$ cat config.mk
export PLATFORM = ihp-sg13g2
export DESIGN_NAME = pick_issue_stage
export DESIGN_NICKNAME = d
export VERILOG_FILES = /design/src/rtl/pick_issue_stage.sv
export SDC_FILE = /design/constraint.sdc
export NUM_CORES = 1
export LEC_CHECK = 0
export BUFFER_PORTS_ARGS = -buffer_cell sg13g2_buf_2
export CORE_AREA = 20 20 104 107
export DETAILED_ROUTE_END_ITERATION = 6
export DIE_AREA = 0 0 124 127
export HOLD_SLACK_MARGIN = 0.12
export PLACE_DENSITY = 0.8
export SYNTH_ARGS = -nofsm -noshare
export SYNTH_HDL_FRONTEND = slang
export SYNTH_SLANG_ARGS = --single-unit
$ cat constraint.sdc
create_clock -name clk -period 2.5 [get_ports clk]
set_input_delay 0.5 -clock clk [delete_from_list [all_inputs] [get_ports clk]]
set_output_delay 0.5 -clock clk [all_outputs]
set_load 0.01 [all_outputs]
$ cat src/rtl/pick_issue_stage.sv
// Issue stage behind the two-stage picker: grants picks into a 2-entry FIFO,
// issues the head to a fixed-occupancy FU and reports completion and in-flight entries.
module pick_issue_stage #(
    parameter int N    = 8,
    parameter int IDXW = 3,
    parameter int LAT  = 2
) (
    input  logic            clk,
    input  logic            rst_n,
    input  logic            pick_vld_i,
    input  logic [N-1:0]    pick_oh_i,
    output logic            grant_o,
    output logic            iss_vld_o,
    output logic [IDXW-1:0] iss_idx_o,
    output logic [N-1:0]    iss_oh_o,
    input  logic            iss_rdy_i,
    output logic            done_vld_o,
    output logic [N-1:0]    done_oh_o,
    output logic [N-1:0]    inflight_o,
    output logic            err_o
);

    localparam int BW = $clog2(LAT + 1);
    localparam logic [N-1:0] OH_ONE = {{(N-1){1'b0}}, 1'b1};

    logic [N-1:0]    fifo_q [2];
    logic [N-1:0]    fifo_d [2];
    logic [1:0]      count_q, count_d;
    logic            wr_ptr_q, wr_ptr_d;
    logic            rd_ptr_q, rd_ptr_d;
    logic [BW-1:0]   busy_cnt_q, busy_cnt_d;
    logic            err_q, err_d;
    logic [LAT-1:0]  dp_vld_q;
    logic [N-1:0]    dp_oh_q [LAT];

    logic            grant, legal, pick_onehot, push, busy, iss_vld, fire;
    logic [N-1:0]    iss_oh, inflight;
    logic [IDXW-1:0] iss_idx;

    // The full check uses only registered count, so a same-cycle pop never opens the FIFO.
    assign grant       = pick_vld_i & (count_q != 2'd2);
    assign pick_onehot = (pick_oh_i != '0) && ((pick_oh_i & (pick_oh_i - OH_ONE)) == '0);
    assign legal       = pick_onehot && ((pick_oh_i & inflight) == '0);
    assign push        = grant & legal;
    assign busy        = (busy_cnt_q != '0);
    assign iss_oh      = fifo_q[rd_ptr_q];
    assign iss_vld     = (count_q != 2'd0) & ~busy;
    assign fire        = iss_vld & iss_rdy_i;

    always_comb begin
        iss_idx = '0;
        for (int i = 0; i < N; i++) begin
            if (iss_oh[i]) iss_idx = iss_idx | IDXW'(i);
        end
    end

    // Popped slots are zeroed, so OR-ing both slots gives exactly the valid entries.
    always_comb begin
        inflight = fifo_q[0] | fifo_q[1];
        for (int i = 0; i < LAT; i++) begin
            inflight = inflight | dp_oh_q[i];
        end
    end

    always_comb begin
        fifo_d[0] = fifo_q[0];
        fifo_d[1] = fifo_q[1];
        if (push) fifo_d[wr_ptr_q] = pick_oh_i;
        if (fire) fifo_d[rd_ptr_q] = '0;
        wr_ptr_d = wr_ptr_q ^ push;
        rd_ptr_d = rd_ptr_q ^ fire;
        case ({push, fire})
            2'b10:   count_d = count_q + 2'd1;
            2'b01:   count_d = count_q - 2'd1;
            default: count_d = count_q;
        endcase
        if (fire)      busy_cnt_d = BW'(LAT - 1);
        else if (busy) busy_cnt_d = busy_cnt_q - BW'(1);
        else           busy_cnt_d = busy_cnt_q;
        err_d = err_q | (grant & ~legal);
    end

    always_ff @(posedge clk or negedge rst_n) begin
        if (!rst_n) begin
            fifo_q[0]  <= '0;
            fifo_q[1]  <= '0;
            count_q    <= '0;
            wr_ptr_q   <= 1'b0;
            rd_ptr_q   <= 1'b0;
            busy_cnt_q <= '0;
            err_q      <= 1'b0;
            dp_vld_q   <= '0;
            for (int i = 0; i < LAT; i++) dp_oh_q[i] <= '0;
        end else begin
            fifo_q[0]  <= fifo_d[0];
            fifo_q[1]  <= fifo_d[1];
            count_q    <= count_d;
            wr_ptr_q   <= wr_ptr_d;
            rd_ptr_q   <= rd_ptr_d;
            busy_cnt_q <= busy_cnt_d;
            err_q      <= err_d;
            dp_vld_q[0] <= fire;
            dp_oh_q[0]  <= fire ? iss_oh : '0;
            for (int i = 1; i < LAT; i++) begin
                dp_vld_q[i] <= dp_vld_q[i-1];
                dp_oh_q[i]  <= dp_oh_q[i-1];
            end
        end
    end

    assign grant_o    = grant;
    assign iss_vld_o  = iss_vld;
    assign iss_idx_o  = iss_idx;
    assign iss_oh_o   = iss_oh;
    assign done_vld_o = dp_vld_q[LAT-1];
    assign done_oh_o  = dp_oh_q[LAT-1];
    assign inflight_o = inflight;
    assign err_o      = err_q;

endmodule

## After elaboration in Yosys (flattened, before gate mapping)

Cells that the tools add are included.

| operators by class | value |
|---|---|
| $add $sub $neg | 4 |
| order comparisons | 4 |
| eq/ne operators | 3 |
| muxes and demuxes | 21 |
| bitwise operators | 19 |
| reduce and logical (&&, ||, !) cells | 11 |

Operators by type and width:

| cell | count |
|---|---|
| $mux W8 | 6 |
| $mux W16 | 2 |
| $or A8 B8 Y8 | 3 |
| $and A16 B16 Y16 | 1 |
| $and A8 B8 Y8 | 2 |
| $bwmux W16 | 1 |
| $demux W8 S1 | 2 |
| $logic_not A8 Y1 | 2 |
| $not A16 Y16 | 1 |
| $mux W3 | 4 |
| $mux W2 | 4 |
| $reduce_bool A2 Y1 | 4 |
| $reduce_bool A8 Y1 | 1 |
| $sub A8 B1 Y8 const B | 1 |
| $and A1 B1 Y1 | 5 |
| $ge A2 B2 Y1 const B | 2 |
| $logic_and A1 B1 Y1 | 4 |
| $lt A2 B1 Y1 const B | 2 |
| $not A1 Y2 | 2 |
| $pmux W2 S2 | 1 |
| $sub A2 B1 Y2 const B | 2 |
| $add A2 B1 Y2 const B | 1 |
| $eq A2 B1 Y1 const B | 1 |
| $eq A2 B2 Y1 const B | 1 |
| 5 further kinds | 7 |

| word-level totals | value |
|---|---|
| register bits | 41 |
| word-level logic and storage cells | 72 |

## Longest topological paths before layout

Gate-level depths: netlist (run 1).

| depth | value |
|---|---|
| depth in word-level cells | 11 |
| depth in mapped cells | 7 |

## Least setup slack after synthesis (run 1)

No wires, ideal clock.

| timing | value |
|---|---|
| kind | input -> register |
| start point | input port pick_oh_i[0] |
| end point | register fifo_q[0] (netlist bit) |
| setup time | 0.125 ns |
| data arrival time | 1.355 ns |
| data required time | 2.375 ns |
| slack | 1.019 ns |
| stages on the path | 7 |
| path buffers | 1 |
| path through | or3_1 -> nor4_2 -> a21oi_1 -> a221oi_1 -> buf_2 -> nand4_1 -> a21oi_1 |

RTL lines:

| item | RTL line | source |
|---|---|---|
| start, declared | 11 | `input logic [N-1:0] pick_oh_i,` |
| end, declared | 26 | `logic [N-1:0] fifo_q [2];` |

## Final worst setup path (run 1)

| timing | value |
|---|---|
| start point | register rd_ptr_q |
| end point | output port iss_idx_o[1] |

| on the way | value |
|---|---|
| cells in the longest elaborated chain, start to end | 10 |

Ends and longest elaborated chain:

| item | RTL line | source |
|---|---|---|
| start, declared | 30 | `logic rd_ptr_q, rd_ptr_d;` |
| start signal, assigned | 99 | `rd_ptr_q <= rd_ptr_d;` |
| $not A1 Y2 (implied by the code) * | 46 | `assign iss_oh = fifo_q[rd_ptr_q];` |
| $mux W8 (implied by the code) * (3 in a row) | 46 |  |
| $mux W2 (2 in a row) | 53 | `if (iss_oh[i]) iss_idx = iss_idx \| IDXW'(i);` |
| $mux W3 (3 in a row) | 53 |  |
| $mux W3 * | 53 |  |
| end, declared | 14 | `output logic [IDXW-1:0] iss_idx_o,` |

Every way passes the cells marked *; elsewhere a longest branch is shown, timed or not. The select of a mux whose other input is x is not followed.

==> flow_summary.ini, run 1 <==
[clocking]
h-tree-depth = 3
insertion_delay_ns = 0.23
ctsResizeCount = 0
post-cts-setup-buffer-count = 0
cts_tree = built
cts_hold_buf = 0
cts.sinks = 41
cts-buffers-inserted = 9
cts-root-buf = buf_4
clk_pin_slew_ns = 0.04
cts_max_path_buffers = 2

[run]
drv_cap = 0

[critical_path]
path_class = reg -> out
crit_chain = buf_1 -> nor2b_1 -> a21oi_1 -> inv_1 -> or4_1 -> buf_2
reg2reg_to = fifo_q[15]$_DFF_PN0_
path_buf_inv = 3
cp.required_ns = 2.00
crit_family = buffers and inverters
r2r-start = fifo_q[6]$_DFF_PN0_
slowest_stage = dfrbpq_1
crit_path_start_kind = flop
r2r_slack_ns = 0.91
cp.arrival_ns = 1.31
critPathMaxStageDelay_ns = 0.27
ff2ff_path_depth = 7
endpoint_kind = primary output
critPathMaxFanout = 8

[routing]
vias_per_cell = 6.17
firstDrtPassIters = 4
drc = 0
route.metal3.wl_um = 3170
wire_per_inst_um = 26.3
num_vias = 1641
wl_metal4_um = 181
drt-total-wl_um = 7000
drt_iter0_markers = 95
metal2_length_um = 3650
antenna_left = 0

[finish]
area_delta_synth_final_pct = 13.3
final_core_utilization_pct = 61.7
fill_cells = 363
layout-drive-gt1-share_pct = 23.3
multi_input_area_sq_mm = 0.00153
nets = 273
diodes = 0
seqCellArea_sq_mm = 0.00201

[die]
ios = 43
dieHeight_um = 127
dieArea_sq_mm = 0.0157
taps = 0
initial_core_util_pct = 54.4
core_sq_mm = 0.00695
fp.dieW_um = 124
num_rows = 22

[global_routing]
gr-usage-all-layers_pct = 6.49
grt.busiest_layer = Metal2
antenna_found_initial = 0
first_global_vias = 1729
grt-ovfl-total = 0
grtUsagemetal4_pct = 0
use_metal3_pct = 10.2
grtUsagemetal2_pct = 16.6
grt_pass1_wl_um = 11200
grt_max_degree = 9

[hold_path]
holdPathStages = 0
worstHoldStart = dp_vld_q[0]$_DFF_PN0_
hold_path_class = reg -> reg
hold_path_end = dp_vld_q[1]$_DFF_PN0_

[synthesis]
synth_area_per_cell_sq_um = 17.9
synth_cell_types = 30
yosysSeqAreaShare_pct = 53.1
yosys-top-cells-count = 41 x dfrbpq_1, 23 x nor2b_1, 16 x inv_1, 15 x a21oi_1, 15 x nor2_1
synth_nets = 223
ys.flop_type = dfrbpq_1
mappedNetlistArea_sq_mm = 0.00378
yosysWarnings = 1
synth_seq_cells = 41
yosysMostFrequentCell = dfrbpq_1
synth_top_cell_area_share_pct = 53.1
synth_top_area_cell = dfrbpq_1
synthTopCellsByArea = dfrbpq_1 53%, mux2_1 6.2%, nor2b_1 5.5%
syn_inst = 211

[sta]
drv_slew = 0
maxSlewHeadroom_pct = 88.0
finalHoldViolCount = 0
setup_viol = 0
setup_tns_ns = 0
finClkSkew_ns = 0.00499
period_minus_slack_ns = 1.81
drv_fanout = 0
rsz0062_at_grt = no
tightest_slew_ns = 0.300
max_freq_mhz = 552
fin_crit_sh_pct = 72.4

[pwr]
power.density_mw_per_mm2 = 379
p_leak_nw = 190
vdd_ir_drop_max_v = 0.00439

[placed_design]
place.gp.congestion = 0.518
io_buffers = 42
hpwl_um = 5580

[status]
status = complete, no violations
==> stage by stage <==
step,total power [mW],area [sq um],setup WS (ns),cells,hold slack (ns)
CTS,1.63,4290,0.687,266,0.197
finish,1.63,4290,0.690,266,0.196
global placement,1.33,4120,0.657,250,0.185
floorplan,1.23,3780,1.02,211,0.184
global route,1.69,4290,0.595,266,0.200
detailed placement,1.34,4120,0.591,250,0.185
==> report_power, final <==
part           internal (mW)  switching (mW)  total [mW]
logic                  0.147           0.178       0.325
registers              0.967          0.0367        1.00
clock network          0.141           0.156       0.297
total                   1.25           0.371        1.63
==> worst reg2reg max path, stage delays in order, from the launching register on <==
cell	delay (ns)
dfrbpq_1	0.20
nor4_1	0.25
and2_1	0.16
o21ai_1	0.09
a221oi_1	0.23
nand3b_1	0.14
buf_1	0.22
mux2_1	0.18
==> cell families (layout without fill, tap and decap cells) <==
group	count (synthesis)	count (layout)	synth area share, %
muxes	14	14	6.77
DFF	41	41	53.1
AOI/OAI and AO/OA	29	29	7.34
buffers and inverters	34	89	6.38
xor gates and xnor gates	4	4	1.54
and+or+nand+nor	89	89	24.9
==> final cells by class <==
class	instances	area share (%)
Timing Repair Buffer	57	11.4
Sequential cell	41	46.9
Inverter	16	2.03
Clock buffer	9	3.05
Clock inverter	7	0.889
Multi-Input combinational cell	136	35.7
==> sequential cells by signal (all words and copies together), names as in the netlist <==
register    cells
err_o           1
dp_vld_q        2
done_oh_o       8
rd_ptr_q        1
dp_oh_q         8
busy_cnt_q      2
wr_ptr_q        1
fifo_q         16
count_q         2
==> routing by layer <==
| layer | up-vias | share of wire (%) |
|---|---|---|
| Metal5 | - | 0 |
| Metal1 | 864 | - |
| Metal3 | 36 | 45 |
| Metal2 | 741 | 52 |
| Metal4 | 0 | 2.6 |
==> layout by cell type, fill, tap and decap left out, types with 6 or more instances in the layout <==
cell type	instances
inv_1	23
buf_1	15
buf_4	9
mux2_1	13
o21ai_1	10
dfrbpq_1	41
or4_1	6
a21oi_1	15
buf_2	42
nor2b_1	23
nand2b_1	7
nand4_1	8
nor2_1	15
==> how the worst max path moves through the flow <==
stage / from / end / slack, ns / cells past startpoint
floorplan: pick_oh_i[0] / fifo_q[0]$_DFF_PN0_ / 1.02 / 7
global placement: pick_oh_i[0] / fifo_q[11]$_DFF_PN0_ / 0.66 / 8
detailed placement: pick_oh_i[0] / fifo_q[15]$_DFF_PN0_ / 0.59 / 8
CTS: rd_ptr_q$_DFF_PN0_ / iss_idx_o[0] / 0.69 / 4
global route: rd_ptr_q$_DFF_PN0_ / iss_idx_o[1] / 0.59 / 6
finish: rd_ptr_q$_DFF_PN0_ / iss_idx_o[1] / 0.69 / 6
No activity file was read; power rests on OpenSTA's default activity.
==> inputs of run 2 (changes only) <==
--- a/config.mk
+++ b/config.mk
@@ -6,11 +6,11 @@
 export NUM_CORES = 1
 export LEC_CHECK = 0
 export BUFFER_PORTS_ARGS = -buffer_cell sg13g2_buf_2
-export CORE_AREA = 20 20 104 107
+export CORE_AREA = 20 20 108 111
 export DETAILED_ROUTE_END_ITERATION = 6
-export DIE_AREA = 0 0 124 127
+export DIE_AREA = 0 0 128 131
 export HOLD_SLACK_MARGIN = 0.12
-export PLACE_DENSITY = 0.8
+export PLACE_DENSITY = 0.77
 export SYNTH_ARGS = -nofsm -noshare
 export SYNTH_HDL_FRONTEND = slang
 export SYNTH_SLANG_ARGS = --single-unit
==> constraint.sdc (replaced) <==
create_clock -name clk -period 1.5 [get_ports clk]
set_input_delay 0.3 -clock clk [delete_from_list [all_inputs] [get_ports clk]]
set_output_delay 0.3 -clock clk [all_outputs]
set_load 0.01 [all_outputs]
==> run 2 against run 1 <==
- first-iteration DRC count did not move
- cell area up 4.4%
- total power up 69%
- sequential share of layout area down 2.0 points
- flip-flop and latch count did not move
- die area is 6.5% higher
- worst setup slack worse by 0.62 ns
- critical path type is now reg -> reg
- critical endpoint is now fifo_q[3]$_DFF_PN0_
- largest cell class unchanged
- largest power group unchanged
==> flow_summary.ini, run 2 (same netlist as run 1, synthesis figures left out) <==
[clocking]
h-tree-depth = 3
cts_tree = built
cts-buffers-inserted = 9
cts.sinks = 41
cts_max_path_buffers = 2
cts_hold_buf = 0
clk_pin_slew_ns = 0.04
cts-root-buf = buf_4
insertion_delay_ns = 0.23

[hold_path]
hold_path_class = reg -> reg

[finish]
layout_commonest_cell = buf_2
final_cell_mix = 48 x buf_2, 40 x dfrbpq_1, 24 x buf_1
nets = 290
layout-drive-gt1-share_pct = 25.8
largest_reg_flops = 16
largest-register = fifo_q
diodes = 0
area_delta_synth_final_pct = 18.4
fill_cells = 441
stdcell_area_sq_mm = 0.00448

[die]
dieArea_sq_mm = 0.0168
initial_core_util_pct = 49.5
ios = 43
core_sq_mm = 0.00764
num_rows = 23
fp.dieW_um = 128
taps = 0
dieHeight_um = 131

[global_routing]
antenna_found_initial = 0
grt_pass1_wl_um = 11300
grt-ovfl-total = 0
grt_max_degree = 9
first_global_vias = 1774
gr-usage-all-layers_pct = 6.23

[routing]
num_vias = 1678
wire_per_inst_um = 26.1
drt-total-wl_um = 7390
firstDrtPassIters = 4
drt_iter0_markers = 95
vias_per_cell = 5.93
drc = 0
antenna_left = 0

[run]
drv_cap = 0

[sta]
maxSlewHeadroom_pct = 91.1
finalHoldViolCount = 0
period_minus_slack_ns = 1.43
finClkSkew_ns = 0.00659
setup_viol = 0
max_freq_mhz = 700
tightest_slew_ns = 0.222
drv_fanout = 0
drv_slew = 0
fin_crit_sh_pct = 95.2

[placed_design]
hpwl_um = 5820
dpl_cell_area_sq_mm = 0.00427
io_buffers = 42
place.gp.congestion = 0.482

[pwr]
p_leak_nw = 217
power.density_mw_per_mm2 = 615
vdd_ir_drop_max_v = 0.00510
p_total_mw = 2.75

[status]
status = complete, no violations

[critical_path]
critPathMaxFanout = 4
endpoint_kind = flop
crit_path_start_kind = flop
path_class = reg -> reg
cp.required_ns = 1.60
cp.arrival_ns = 1.53
[run 2: repair_timing]
| action | 4_1_cts | 5_1_grt |
|---|---|---|
| endpoints found under the setup margin | 0 | 19 |
| resized for setup | 0 | 4 |
| setup buffers | 0 | 2 |
[run 2: area by class of cell]
type	count	area [sq um]	share of cell area, %
clock buffers	9	131	2.92
repair buffers	74	657	14.7
inverters	16	87.1	1.95
clock inverters	7	38.1	0.851
multi-input cells	136	1550	34.7
flip-flops and latches	41	2010	44.9
[run 2: worst max-delay path, stage by stage, from the launching register on]
cell and delay (ns):
dfrbpq_1 0.21, nor4_2 0.20, and3_1 0.19, nand2_2 0.06, a221oi_1 0.17, buf_2 0.13
buf_1 0.12, nand4_1 0.13, a21oi_1 0.09
[run 2: final timing paths]
| path | from | end | slack (ns) | cells past startpoint |
|---|---|---|---|---|
| max | fifo_q[5]$_DFF_PN0_ | fifo_q[3]$_DFF_PN0_ | 0.07 | 8 |
| min | dp_vld_q[0]$_DFF_PN0_ | dp_vld_q[1]$_DFF_PN0_ | 0.20 | 0 |
| max reg2reg | fifo_q[5]$_DFF_PN0_ | fifo_q[3]$_DFF_PN0_ | 0.07 | 8 |
| min reg2reg | dp_vld_q[0]$_DFF_PN0_ | dp_vld_q[1]$_DFF_PN0_ | 0.20 | 0 |
| max in group asynchronous | rst_n | done_oh_o[1]$_DFF_PN0_ | 0.78 | 3 |
| min in group asynchronous | rst_n | busy_cnt_q[1]$_DFFE_PN0P_ | 0.32 | 1 |
[run 2: routing by layer]
metal / part of all wire [%] / up-vias / GRT usage [%] / wire length (um)
Metal5: 0 / - / 0 / 0
Metal4: 2.8 / 0 / 0.300 / 204
Metal3: 45 / 32 / 9.75 / 3350
Metal2: 52 / 752 / 15.5 / 3830
Metal1: - / 894 / - / -
[run 2: through the flow]
step	TNS, ns	setup slack, ns	utilization (%)	cells	hold WS, ns
3_3_place_gp	0	0.0148	55.9	265	0.185
6_report	0	0.0717	58.6	283	0.197
5_1_grt	-0.00524	-0.00524	58.6	283	0.200
2_1_floorplan	0	0.219	-	211	0.184
4_1_cts	0	0.0156	58.1	281	0.198
3_5_place_dp	-0.0960	-0.0582	55.9	265	0.186
[run 2: where the power goes]
group / internal [mW] / switching [mW] / total (mW)
Sequential: 1.61 / 0.0649 / 1.68
Combinational: 0.279 / 0.303 / 0.582
Clock: 0.234 / 0.256 / 0.491
==> inputs of run 3 (changes only) <==
--- a/config.mk
+++ b/config.mk
@@ -7,10 +7,12 @@
 export LEC_CHECK = 0
 export BUFFER_PORTS_ARGS = -buffer_cell sg13g2_buf_2
 export CORE_AREA = 20 20 108 111
+export CTS_CLUSTER_SIZE = 5
 export DETAILED_ROUTE_END_ITERATION = 6
 export DIE_AREA = 0 0 128 131
 export HOLD_SLACK_MARGIN = 0.12
 export PLACE_DENSITY = 0.77
+export REMOVE_ABC_BUFFERS = 1
 export SYNTH_ARGS = -nofsm -noshare
 export SYNTH_HDL_FRONTEND = slang
 export SYNTH_SLANG_ARGS = --single-unit
==> run 3 against run 2 <==
- cell count rose by 0.35%
- cell area about the same
- maximum frequency increased by 2.1%
- utilization about the same
- critical path depth shrank 4
- highest routed layer unchanged
- sequential share of layout area is 0.063 points higher
==> flow_summary.ini, run 3 (same netlist as run 1, synthesis figures left out) <==
[hold_path]
holdPathStages = 0
hold_path_class = reg -> reg

[routing]
num_vias = 1661
drc = 0
wire_per_inst_um = 26.0
vias_per_cell = 5.85
drt-total-wl_um = 7380
antenna_left = 0
firstDrtPassIters = 4
drt_iter0_markers = 91

[sta]
setup_viol = 0
worst_hold_slack_ns = 0.191
maxSlewHeadroom_pct = 90.8
setup_tns_ns = 0
drv_slew = 0
drv_fanout = 0
period_minus_slack_ns = 1.40
finClkSkew_ns = 0.00394
rsz0062_at_grt = yes
fin_crit_sh_pct = 93.2
finalHoldViolCount = 0
tightest_slew_ns = 0.231
max_freq_mhz = 715

[critical_path]
cp.required_ns = 1.20
path_class = reg -> out
cp.arrival_ns = 1.10
slowest_stage = dfrbpq_2
worst-path-stages = 4
ff2ff_path_depth = 8
endpoint_kind = primary output
crit_top_cell = buf_2
crit_path_start_kind = flop
crit_chain = buf_2 -> mux2_2 -> or4_1 -> buf_2
path_buf_inv = 2
critPathMaxStageDelay_ns = 0.24
critPathMaxFanout = 8
crit_family = flip-flops

[finish]
nets = 291
final_cell_mix = 48 x buf_2, 38 x dfrbpq_1, 25 x buf_1
largest-register = fifo_q
largest_reg_flops = 16
post_layout_nonfiller_instances = 284
fill_cells = 438
layout-drive-gt1-share_pct = 26.4
layout_commonest_cell = buf_2
diodes = 0
area_delta_synth_final_pct = 18.4

[global_routing]
use_metal3_pct = 10.2
grt.busiest_layer = Metal2
antenna_found_initial = 0
grtUsagemetal4_pct = 0
gr-usage-all-layers_pct = 6.29
grtUsagemetal2_pct = 15.5
grt_pass1_wl_um = 11500
first_global_vias = 1790
grt_max_degree = 9
grt-ovfl-total = 0

[placed_design]
dp.cells = 266
io_buffers = 42
place.gp.congestion = 0.479
hpwl_um = 5800

[status]
status = complete, no violations

[pwr]
power.density_mw_per_mm2 = 610
swShare_pct = 22.5
p_total_mw = 2.73
combPwrFrac_pct = 20.4
power.share.clock_pct = 17.9
vdd_ir_drop_max_v = 0.00437
p_switching_uw = 615
power_frac_seq_pct = 61.7
p_leak_nw = 218
p_int_mw = 2.11

[clocking]
h-tree-depth = 3
cts.sinks = 41
cts-root-buf = buf_4
cts-buffers-inserted = 9
insertion_delay_ns = 0.23
cts_max_path_buffers = 2
cts_hold_buf = 0
cts_tree = built
clk_pin_slew_ns = 0.05

[die]
taps = 0
dieArea_sq_mm = 0.0168
core_sq_mm = 0.00764
fp.dieW_um = 128
initial_core_util_pct = 49.5
dieHeight_um = 131
num_rows = 23
ios = 43

[run]
drv_cap = 0
-- run 3: worst paths after layout --
kind / from / to / slack [ns]
worst max-delay path: rd_ptr_q$_DFF_PN0_ / iss_idx_o[0] / 0.10
worst min-delay path: dp_vld_q[0]$_DFF_PN0_ / dp_vld_q[1]$_DFF_PN0_ / 0.19
worst max register to register: fifo_q[9]$_DFF_PN0_ / fifo_q[0]$_DFF_PN0_ / 0.10
worst min register to register: dp_vld_q[0]$_DFF_PN0_ / dp_vld_q[1]$_DFF_PN0_ / 0.19
max in group asynchronous: rst_n / done_oh_o[1]$_DFF_PN0_ / 0.80
min in group asynchronous: rst_n / busy_cnt_q[0]$_DFFE_PN0P_ / 0.30
-- run 3: layout make-up --
class	count	area (sq um)	area share [%]
sequential	41	2010	45.0
timing repair buffer	75	655	14.6
clock inverter	7	38.1	0.851
multi-input combinational	136	1550	34.7
inverter	16	87.1	1.94
clock buffer	9	131	2.92
-- run 3: routing by layer --
layer | part of all wire (%) | wire [um]
Metal5 | 0 | 0
Metal4 | 2.6 | 194
Metal3 | 45 | 3320
Metal2 | 52 | 3860
-- run 3: what timing repair did --
item	in CTS	in global routing
pin swaps	0	8
setup buffers	0	2
cloned	0	0
setup endpoints to repair	2	15
resized for setup	1	6
-- run 3: through the flow --
stage          cell area [sq um]  util, %  setup slack [ns]
2_1_floorplan               3630        -            -0.355
3_3_place_gp                4260     55.8            0.0207
3_5_place_dp                4260     55.8           -0.0298
4_1_cts                     4430     58.1            0.0443
5_1_grt                     4480     58.6          -0.00514
6_report                    4480     58.6             0.102
-- run 3: power by group through the flow --
stage	clock network [mW]	registers, mW	logic [mW]
3_3_place_gp	0	1.70	0.550
4_1_cts	0.496	1.68	0.559
6_report	0.488	1.68	0.558
5_1_grt	0.542	1.69	0.617
2_1_floorplan	0	1.70	0.312
3_5_place_dp	0	1.70	0.555
